<file path="config.mk">
export PLATFORM = asap7
export DESIGN_NAME = vga_timing_gen
export DESIGN_NICKNAME = d
export VERILOG_FILES = /design/src/rtl/vga_timing_gen.sv
export SDC_FILE = /design/constraint.sdc
export NUM_CORES = 1
export LEC_CHECK = 0
export BUFFER_PORTS_ARGS = -buffer_cell BUFx2_ASAP7_75t_R
export CELL_PAD_IN_SITES_DETAIL_PLACEMENT = 2
export CELL_PAD_IN_SITES_GLOBAL_PLACEMENT = 2
export CORE_ASPECT_RATIO = 1.5
export CORE_UTILIZATION = 37
export CORNER = WC
export CTS_CLUSTER_SIZE = 10
export DETAILED_ROUTE_END_ITERATION = 7
export PLACE_DENSITY_LB_ADDON = 0.1
export SLEW_MARGIN = 20
export SYNTH_ARGS = -nofsm -noshare
export SYNTH_HDL_FRONTEND = slang
export SYNTH_SLANG_ARGS = --single-unit
</file>
<file path="constraint.sdc">
# times in ps, capacitances in fF
create_clock -name clk -period 430 [get_ports clk]
set_input_delay 21.5 -clock clk [delete_from_list [all_inputs] [get_ports clk]]
set_output_delay 21.5 -clock clk [all_outputs]
set_load 0.5 [all_outputs]
</file>
<file path="src/rtl/vga_timing_gen.sv">
// Parametrised VGA raster timing generator: pixel-rate divider, h/v counters,
// and a registered decode of sync, active-video, coordinates and line/frame strobes.
`timescale 1ns/1ps
module vga_timing_gen #(
  parameter int CLK_DIV  = 4,
  parameter int H_ACTIVE = 640,
  parameter int H_FP     = 16,
  parameter int H_SYNC   = 96,
  parameter int H_BP     = 48,
  parameter int V_ACTIVE = 480,
  parameter int V_FP     = 10,
  parameter int V_SYNC   = 2,
  parameter int V_BP     = 33,
  parameter bit HS_POL   = 1'b0,
  parameter bit VS_POL   = 1'b0,
  parameter int CW       = 10
) (
  input  logic          clk,
  input  logic          reset_n,
  input  logic          en,
  output logic          pix_tick,
  output logic          hs,
  output logic          vs,
  output logic          active,
  output logic [CW-1:0] x,
  output logic [CW-1:0] y,
  output logic          line_start,
  output logic          frame_start
);

  localparam int H_TOTAL = H_ACTIVE + H_FP + H_SYNC + H_BP;
  localparam int V_TOTAL = V_ACTIVE + V_FP + V_SYNC + V_BP;
  localparam int DW      = (CLK_DIV > 1) ? $clog2(CLK_DIV) : 1;

  localparam logic [DW-1:0] DIV_LAST = DW'(CLK_DIV - 1);
  localparam logic [CW-1:0] H_LAST   = CW'(H_TOTAL - 1);
  localparam logic [CW-1:0] V_LAST   = CW'(V_TOTAL - 1);
  localparam logic [CW-1:0] H_ACT    = CW'(H_ACTIVE);
  localparam logic [CW-1:0] V_ACT    = CW'(V_ACTIVE);
  localparam logic [CW-1:0] HS_BEG   = CW'(H_ACTIVE + H_FP);
  localparam logic [CW-1:0] HS_END   = CW'(H_ACTIVE + H_FP + H_SYNC);
  localparam logic [CW-1:0] VS_BEG   = CW'(V_ACTIVE + V_FP);
  localparam logic [CW-1:0] VS_END   = CW'(V_ACTIVE + V_FP + V_SYNC);

  generate
    if ((2 ** CW) <= H_TOTAL || (2 ** CW) <= V_TOTAL) begin : g_cw_check
      $error("vga_timing_gen: CW too narrow for H_TOTAL/V_TOTAL");
    end
    if (CLK_DIV < 1) begin : g_div_check
      $error("vga_timing_gen: CLK_DIV must be >= 1");
    end
  endgenerate

  logic [DW-1:0] div;
  logic [CW-1:0] h_cnt;
  logic [CW-1:0] v_cnt;
  logic          evt;
  logic          hs_d, vs_d, act_d, ls_d, fs_d;

  assign pix_tick = en && (div == DIV_LAST);

  // Stage p0: divider and raster counters; evt marks a freshly changed position
  always_ff @(posedge clk or negedge reset_n) begin
    if (!reset_n) begin
      div   <= '0;
      h_cnt <= '0;
      v_cnt <= '0;
      evt   <= 1'b1;
    end else if (en) begin
      evt <= pix_tick;
      if (pix_tick) begin
        div <= '0;
        if (h_cnt == H_LAST) begin
          h_cnt <= '0;
          v_cnt <= (v_cnt == V_LAST) ? '0 : v_cnt + 1'b1;
        end else begin
          h_cnt <= h_cnt + 1'b1;
        end
      end else begin
        div <= div + 1'b1;
      end
    end
  end

  always_comb begin
    hs_d  = (h_cnt >= HS_BEG) && (h_cnt < HS_END);
    vs_d  = (v_cnt >= VS_BEG) && (v_cnt < VS_END);
    act_d = (h_cnt < H_ACT) && (v_cnt < V_ACT);
    ls_d  = evt && (h_cnt == '0);
    fs_d  = evt && (h_cnt == '0) && (v_cnt == '0);
  end

  // Stage p1: registered decode; strobes only fire once per new position
  always_ff @(posedge clk or negedge reset_n) begin
    if (!reset_n) begin
      hs          <= ~HS_POL;
      vs          <= ~VS_POL;
      active      <= 1'b0;
      x           <= '0;
      y           <= '0;
      line_start  <= 1'b0;
      frame_start <= 1'b0;
    end else if (en) begin
      hs          <= hs_d ? HS_POL : ~HS_POL;
      vs          <= vs_d ? VS_POL : ~VS_POL;
      active      <= act_d;
      x           <= act_d ? h_cnt : '0;
      y           <= act_d ? v_cnt : '0;
      line_start  <= ls_d;
      frame_start <= fs_d;
    end else begin
      line_start  <= 1'b0;
      frame_start <= 1'b0;
    end
  end

endmodule

</file>
==> results.md, run 1 <==
- Critical Path, Cell by Cell: OR3x1 -> OR5x1 -> OR5x2 -> XOR2x2
- Final Hold Fails: 0
- Die area: ~140 um^2
- Die width: 9.90 um
- Leakage Power: around 0.4 uW
- Seq cells post-synth: 47
- CTS Buffer Depth: 2
- Period utilization: 0.980
- Crit. Startpoint: h_cnt[1]
- Total congestion overflow: 0
- Sequential cell area: around 18 um^2
- TritonCTS clock tree: built
- CTS root buf: BUFx4
- Total number of vias: ~2400
- Die height: between 10 and 15 um
- Reg2reg setup slack: just under 9 ps
- Fin Hold WS: roughly 13 ps
- CP Class: reg -> reg
- Syn avg cell area: 0.158 um^2
- Multi-input logic area: 13.4 um^2
- GR Util M4: 0.0177
- DRT iter0 DRCs: 54
- Vias per inst: a little under 6
- Length in cells of the worst reg-to-reg path: 4
- Fraction of layout cells with a size suffix above 1: 0.322
- Hold depth: 4
- # fillers: 600
- Worst setup SP type: register
- Commonest non-fill, non-tap cells in the layout: 63 x BUFx2, 47 x DFFASRHQNx1, 47 x TIEHIx1, 38 x INVx1, 18 x OAI22x1
- Crit-path max FO: 5
- Slew @ Worst Pin: 227 ps
- Post-route cell area: between 40 and 50 um^2
- Area Overhead vs Synth: 25.2%
- Nature of the critical path endpoint: register
- CP max-delay cell: DFFASRHQNx1
- Clock Latency Late Sink: 84 ps
- Worst hold-check path type: in -> reg
- Final setup fails: 0
- Tot GR Track Use: 0.0746
- PwrDens: just under 7000 mW/mm^2
- FF-to-FF Start: h_cnt[1]
- M2 Usage GRT: 0.135
- Core box area: slightly above 90 um^2
- Area after DPL: between 40 and 50 um^2
- Routed wire per std cell: a little under 2 um
- Row count: 43
- Mapped Cells: ~220
- GP Congestion: roughly 0.53
- Residual DRC: 0
- Maximum vdd drop: approximately 0.0022 V
- CTS Buf Count: 5
- Worst Hold End: evt
- Yosys warns: 1
- CP max stage delay: 107 ps
- Seq/Total Area, Yosys: 0.514
- Most common cell after layout, fill and taps aside: BUFx2
- Largest net degree at the start of global routing: 25
- Fmax: about 2400 MHz
- Design Power: 302 uW
- Critical path data arrival time: roughly 480 ps
- CP Data Required Time: about 490 ps
- Dpl hpwl: ~590 um
- Clk sink count: 47
- Syn Std Cell Area: roughly 35 um^2
- Port buffer count: 27
- CTS H-tree depth: 2
- Post-synthesis cell type count: 35
- Worst-path clk slew: between 40 and 50 ps
- Routed WL: approximately 790 um
- Fin. max-slew vios: 0
- Reg-to-Reg End: v_cnt[6]
- Outcome: complete, no violations
- Skew final: 5.34 ps
- Hold_sp: en
- Slew HR: 0.289
- GR Layer Usage M3: 0.184
- DR pass1 iterations: 3
- First-pass GRT wire length: about 1.3 mm
- Most utilized layer in the global route result: M3
- Vias in the first global route: between 2000 and 2500
- I/O pin total: 29
- ANT nets after route: 0
- Antenna diodes: 0
- Max_cap viols: 0
- Tmin final: roughly 420 ps
- Nets@finish: around 320
- Initial core utilization: 0.381
-- worst max-delay path by stage --
stage | slack (ps) | end
after CTS | 0.9 | h_cnt[5]
after global routing | -1 | v_cnt[6]
after floorplan | -11 | v_cnt[6]
after detailed placement | 2 | v_cnt[6]
after global placement | 12 | v_cnt[6]
final | 9 | v_cnt[6]
-- metal layers --
metal / vias to the layer above / wire, um
M1: 898 / -
M2: 1412 / 267
M3: 81 / 475
M4: 22 / 33
M5: 0 / 17
M6: 0 / 0
M7: - / 0
-- cells in the mapped netlist --
master | n | area [um^2]
DFFASRHQNx1 | 47 | 17.8
INVx1 | 38 | 1.66
OAI22x1 | 18 | 2.62
OR3x1 | 16 | 1.40
BUFx2 | 13 | 0.948
OR4x1 | 10 | 1.02
XOR2x2 | 10 | 1.60
AND3x1 | 6 | 0.525
AND5x1 | 5 | 0.583
NOR2x1 | 5 | 0.437
OAI21x1 | 5 | 0.583
OA21x2 | 4 | 0.408
OR5x1 | 4 | 0.467
AND4x1 | 3 | 0.306
AO21x1 | 3 | 0.262
BUFx3 | 3 | 0.262
BUFx6f | 3 | 0.437
XNOR2x2 | 3 | 0.481
AOI211x1 | 2 | 0.350
AOI21x1 | 2 | 0.233
NAND2x1 | 2 | 0.175
NOR3x1 | 2 | 0.321
OR2x2 | 2 | 0.175
OR5x2 | 2 | 0.262
AND2x2 | 1 | 0.0875
AND4x2 | 1 | 0.117
AND5x2 | 1 | 0.292
INVx3 | 1 | 0.0729
NAND3x1 | 1 | 0.160
OA211x2 | 1 | 0.117
OA22x2 | 1 | 0.146
OR2x4 | 1 | 0.117
OR4x2 | 1 | 0.117
TIEHIx1 | 1 | 0.0437
TIELOx1 | 1 | 0.0437
-- stage by stage --
step | utilization | setup TNS (ps) | instances | worst slack (ps)
after detailed placement | 0.461 | 0 | 390 | 1.99
after CTS | 0.476 | 0 | 404 | 0.928
after global routing | 0.477 | -1.04 | 406 | -1.04
final | 0.477 | 0 | 406 | 8.78
after floorplan | - | -11.3 | 265 | -11.3
after global placement | 0.461 | 0 | 390 | 11.7
-- sequential cells by signal, indices dropped and copies added, names as in the netlist --
signal       flops
vs               1
hs               1
v_cnt           10
div              2
y                9
line_start       1
active           1
evt              1
h_cnt           10
frame_start      1
x               10
-- worst max-delay path: cells and delay by family, from the launching register on --
family / cells / cell delay [ps]
and+or+nand+nor: 3 / 234
DFF: 1 / 107
xor gates and xnor gates: 1 / 53
-- cell type report --
type / count / area share
Inverter: 39 / 0.0400
Tap cell: 86 / 0.0578
Timing Repair Buffer: 67 / 0.117
Clock inverter: 1 / 0.00235
Sequential cell: 47 / 0.410
Clock buffer: 6 / 0.0165
Multi-Input combinational cell: 112 / 0.308
Tie cell: 48 / 0.0484
-- cell families after synthesis --
| group | synth area share |
|---|---|
| DFF | 0.514 |
| AOI/OAI and AO/OA | 0.136 |
| buffers and inverters | 0.0976 |
| xor gates and xnor gates | 0.0602 |
| other | 0.00252 |
| and+or+nand+nor | 0.189 |
-- what timing repair did --
action                     CTS  global route
pin swaps                    1             3
gates resized for setup      0             1
setup endpoints to repair    2             4
setup buffers                1             2
hold endpoints to repair    27             0
hold buffers                 6             0
-- where the power goes --
group | leakage, uW | internal [uW] | switching (uW)
clock | 0.0143 | 25.4 | 33.0
sequential | 0.105 | 110 | 15.6
combinational | 0.272 | 57.3 | 59.9
total | 0.390 | 193 | 109
No activity file was read; power rests on OpenSTA's default activity.
==> inputs of run 2 (changes only) <==
Settings changed: BUFFER_PORTS_ARGS -buffer_cell BUFx2_ASAP7_75t_R to not set, CORE_UTILIZATION 37 to 39, DONT_BUFFER_PORTS set to 1.
==> run 2 against run 1 <==
Against the previous run:
- core utilization is 0.58 points higher
- combinational power is 7% lower
- clock power is 3% higher
- non-clock buffer count is 25 lower
- first-iteration DRC count is 57% lower
- sequential cell count stayed put
- global-route usage is 0.11 points lower
- largest power group unchanged
==> results.md, run 2 (synthesis gave the netlist of run 1 again) <==
- Area Overhead vs Synth: 21.2%
- Area after DPL: between 30 and 40 um^2
- Vias per inst: 5.96
- Worst setup SP type: register
- PwrDens: 7080 mW/mm^2
- Clk sink count: 47
- Fin Hold WS: 20.0 ps
- Post-route cell area: around 42 um^2
- Clock Latency Late Sink: about 84 ps
- Routed WL: about 800 um
- DR pass1 iterations: 2
- Placed cell count: 357
- Residual DRC: 0
- First-pass GRT wire length: about 1.2 mm
- Row count: 42
- Tot GR Track Use: 0.0735
- CTS Buf Count: 5
- GP Congestion: 0.536
- Dpl hpwl: around 550 um
- Die height: roughly 14 um
- Leakage Power: roughly 0.36 uW
- Die area: ~130 um^2
- CTS H-tree depth: 2
- Fmax: approximately 2400 MHz
- Period utilization: 0.985
- RSZ-0062 raised after global routing: false
- Total congestion overflow: 0
- Post-route insts no fill: 380
- Worst-path clk slew: 41 ps
- Tmin final: 424 ps
- Reg2reg setup slack: about 6.3 ps
- Initial core utilization: 0.399
- FF-to-FF Start: h_cnt[1]
- Biggest regs: h_cnt x10, v_cnt x10, x x10
- Max_cap viols: 0
- Total number of vias: 2265
- Design Power: 298 uW
- CP max stage delay: 112 ps
- Largest net degree at the start of global routing: 48
- Commonest non-fill, non-tap cells in the layout: 47 x DFFASRHQNx1, 47 x TIEHIx1, 38 x INVx1, 35 x BUFx2, 18 x OAI22x1
- Critical path data arrival time: slightly below 500 ps
- Die width: slightly below 10 um
- Port buffer count: 0
- CP Class: reg -> reg
- Length in cells of the worst reg-to-reg path: 4
- Final setup fails: 0
- Slew HR: 0.692
- Nets@finish: 298
- Reg-to-Reg End: v_cnt[6]
- Routed wire per std cell: 2.05 um
- Fraction of layout cells with a size suffix above 1: 0.267
- CTS Buffer Depth: 2
- Skew final: around 5.7 ps
- Vias in the first global route: 2254
- Slew @ Worst Pin: slightly below 100 ps
- Core box area: around 87 um^2
- ANT nets after route: 0
- Antenna diodes: 0
- Final Hold Fails: 0
- Critical Path, Cell by Cell: OR3x1 -> OR5x1 -> OR5x2 -> XOR2x2
- Outcome: complete, no violations
- Fin. max-slew vios: 0
- Crit-path max FO: 5
- TritonCTS clock tree: built
- # fillers: 540
- Nature of the critical path endpoint: register
- I/O pin total: 29
- CP max-delay cell: DFFASRHQNx1
- CTS root buf: BUFx4
- CP Data Required Time: between 400 and 500 ps
- Worst hold-check path type: in -> async
- DRT iter0 DRCs: 23
- Maximum vdd drop: ~0.0029 V
run 2: final cells by class:
cell class | count | area, um^2 | area share
clock buffers | 6 | 0.714 | 0.0170
clock inverters | 2 | 0.175 | 0.00416
inverters | 39 | 1.74 | 0.0413
repair buffers | 42 | 3.66 | 0.0871
tie cells | 48 | 2.10 | 0.0500
well taps | 84 | 2.45 | 0.0583
multi-input cells | 112 | 13.4 | 0.318
flip-flops and latches | 47 | 17.8 | 0.424
run 2: metrics by stage:
step	setup TNS, ps	setup WS (ps)	util
after floorplan	-11.3	-11.3	-
after global placement	0	10.9	0.455
after detailed placement	0	5.79	0.455
after CTS	0	3.09	0.473
after global routing	0	0.953	0.483
final	0	6.30	0.483
run 2: worst max path at each step:
stage,startpoint,to,slack (ps)
after global routing,h_cnt[0],v_cnt[6],1
after global placement,h_cnt[2],v_cnt[6],11
final,h_cnt[1],v_cnt[6],6
after floorplan,h_cnt[1],v_cnt[6],-11
after detailed placement,h_cnt[2],v_cnt[6],6
after CTS,h_cnt[1],v_cnt[6],3
run 2: layer usage:
metal  up-vias  track usage  wire, um
M7           -            0         0
M1         849            -         -
M3          65        0.181       459
M5           0       0.0209        22
M2        1330        0.131       266
M4          21       0.0200        31
M6           0            0         0
run 2: report_power, final:
part,internal (uW),switching (uW)
Combinational,52.4,57.7
Clock,26.1,34.0
Sequential,110,17.0
run 2: repair_timing:
item | CTS | global route
setup endpoints to repair | 1 | 3
setup buffers | 1 | 4
hold endpoints to repair | 73 | 4
pin swaps | 0 | 4
hold buffers | 5 | 2
cloned | 0 | 1
run 2: worst max-delay path, delay by kind of cell, from the launching register on:
kind                      cells  cell delay [ps]
xor gates and xnor gates      1               52
DFF                           1              112
and+or+nand+nor               3              233
==> inputs of run 3 (changes only) <==
Settings changed: CTS_CLUSTER_SIZE 10 to 40, RECOVER_POWER set to 100.
==> run 3 against run 2 <==
Against the previous run:
- the run now ends with slew limit unresolved
- sequential share of layout area increased by 0.18 points
- register-to-register slack about the same
- global-route usage unchanged
- via count increased by 0.57%
- sequential power about the same
- fmax about the same
- combinational power about the same
- clock power about the same
- clock-buffer cell count unchanged
- non-clock buffer count unchanged
==> results.md, run 3 (synthesis gave the netlist of run 1 again) <==
- Critical path data arrival time: slightly below 500 ps
- CP Class: reg -> reg
- Sequential Power Share: 0.428
- RSZ-0062 raised after global routing: false
- DR pass1 iterations: 4
- Period utilization: 0.986
- First-pass GRT wire length: 1.21 mm
- Failing checks: slew limit
- Slew HR: -0.0377
- Hold depth: 4
- Nets@finish: slightly below 300
- Initial core utilization: 0.399
- Crit-path max FO: 5
- Largest net degree at the start of global routing: 48
- Clk sink count: 47
- Total congestion overflow: 0
- Total number of vias: around 2300
- Reg2reg setup slack: about 6 ps
- Antenna diodes: 0
- Fmax: 2360 MHz
- M3 WL: around 460 um
- Slew @ Worst Pin: ~330 ps
- Routed wire per std cell: 2.06 um
- Setup TNS: 0 ps
- CP Data Required Time: between 400 and 500 ps
- Clock Latency Late Sink: 84 ps
- Residual DRC: 0
- Tmin final: about 420 ps
- Vias in the first global route: 2254
- Worst hold-check path type: in -> reg
- Commonest non-fill, non-tap cells in the layout: 47 x DFFASRHQNx1, 47 x TIEHIx1, 38 x INVx1, 36 x BUFx2, 18 x OAI22x1
- # fillers: approximately 540
- DR top layer: M5
- Outcome: complete, but fails checks
- CTS Buf Count: 5
- Design Power: 297 uW
- Max_cap viols: 0
- DRT iter0 DRCs: 21
- Row count: between 40 and 50
- Worst-path clk slew: between 40 and 50 ps
- Skew final: approximately 6 ps
- Pint: between 150 and 200 uW
- Length in cells of the worst reg-to-reg path: 4
- Clock power share: 0.202
- Area Overhead vs Synth: 20.7%
- Fin. max-slew vios: 48
- Post-route insts no fill: 380
- Die area: 131 um^2
- Port buffer count: 0
- GP Congestion: 0.536
- Core box area: 87.0 um^2
- Worst setup SP type: register
- PwrDens: approximately 7000 mW/mm^2
- Vias per inst: roughly 6.0
- Maximum vdd drop: ~0.0028 V
- CTS H-tree depth: 2
- Hold_sp: en
- I/O pin total: 29
- Fin Hold WS: about 23 ps
- CTS root buf: BUFx4
- Final Hold Fails: 0
- Tot GR Track Use: 0.0735
- Biggest regs: h_cnt x10, v_cnt x10, x x10
- M2 wire length: between 200 and 300 um
- P_sw: between 100 and 150 uW
- Routed WL: 782 um
- FF-to-FF Start: h_cnt[0]
- Die width: around 9.7 um
- ANT nets after route: 0
- Fin util: 0.481
- M4 WL post-DR: roughly 34 um
- Final setup fails: 0
- Leakage Power: between 0.3 and 0.4 uW
- Dpl hpwl: around 550 um
- Reg-to-Reg End: v_cnt[6]
- Worst Hold End: x[6]
- Die height: between 10 and 15 um
- Logic pwr share: 0.370
- Sw Ratio: 0.366
- Fraction of layout cells with a size suffix above 1: 0.267
- CTS Buffer Depth: 2
- Nature of the critical path endpoint: register
- Placed cell count: roughly 360
- TritonCTS clock tree: built
## run 3: cell count changes in the layout (fill, tap and decap cells not counted)
cell	before	now
BUFx8	2	0
BUFx2	35	36
BUFx4	5	6
## run 3: metrics by stage
step                      cell area (um^2)  setup slack (ps)
after global placement                39.6              10.9
after global routing                  41.8             0.953
after floorplan                       36.7             -11.3
final                                 41.8              5.99
after CTS                             41.1              3.09
after detailed placement              39.6              5.79
## run 3: how the worst max path moves through the flow
stage,from,end,slack (ps),cells after the start
4_1_cts,h_cnt[1],v_cnt[6],3,4
6_report,h_cnt[0],v_cnt[6],6,4
3_5_place_dp,h_cnt[2],v_cnt[6],6,4
2_1_floorplan,h_cnt[1],v_cnt[6],-11,4
5_1_grt,h_cnt[0],v_cnt[6],1,4
3_3_place_gp,h_cnt[2],v_cnt[6],11,4
## run 3: layout make-up
type,count,area (um^2),area share
clock buffers,6,0.714,0.0171
flip-flops and latches,47,17.8,0.426
multi-input cells,112,13.4,0.320
inverters,39,1.74,0.0415
clock inverters,2,0.175,0.00418
well taps,84,2.45,0.0585
repair buffers,42,3.48,0.0833
tie cells,48,2.10,0.0502
## run 3: what timing repair did
action                                 in CTS  in global routing
setup buffers                               1                  4
gates cloned                                0                  1
endpoints found under the hold margin      73                  4
setup endpoints to repair                   1                  3
pin swaps                                   0                  4
hold buffers                                5                  2
## run 3: critical path, cell delays in order (launching register included)
cell,delay (ps)
DFFASRHQNx1,113
OR3x1,58
OR5x1,89
OR5x2,86
XOR2x2,52
## run 3: power by group through the flow
stage	logic, uW	registers (uW)	clock network [uW]
final	110	127	60.2
after global routing	116	129	63.8
after CTS	107	128	61.1
after detailed placement	99.8	131	0
after global placement	98.9	130	0
after floorplan	80.4	129	0
## run 3: layer usage
layer / vias to the layer above / GRT usage
M7: - / 0
M6: 0 / 0
M5: 0 / 0.0209
M4: 21 / 0.0200
M3: 73 / 0.181
M2: 1335 / 0.131
M1: 849 / -
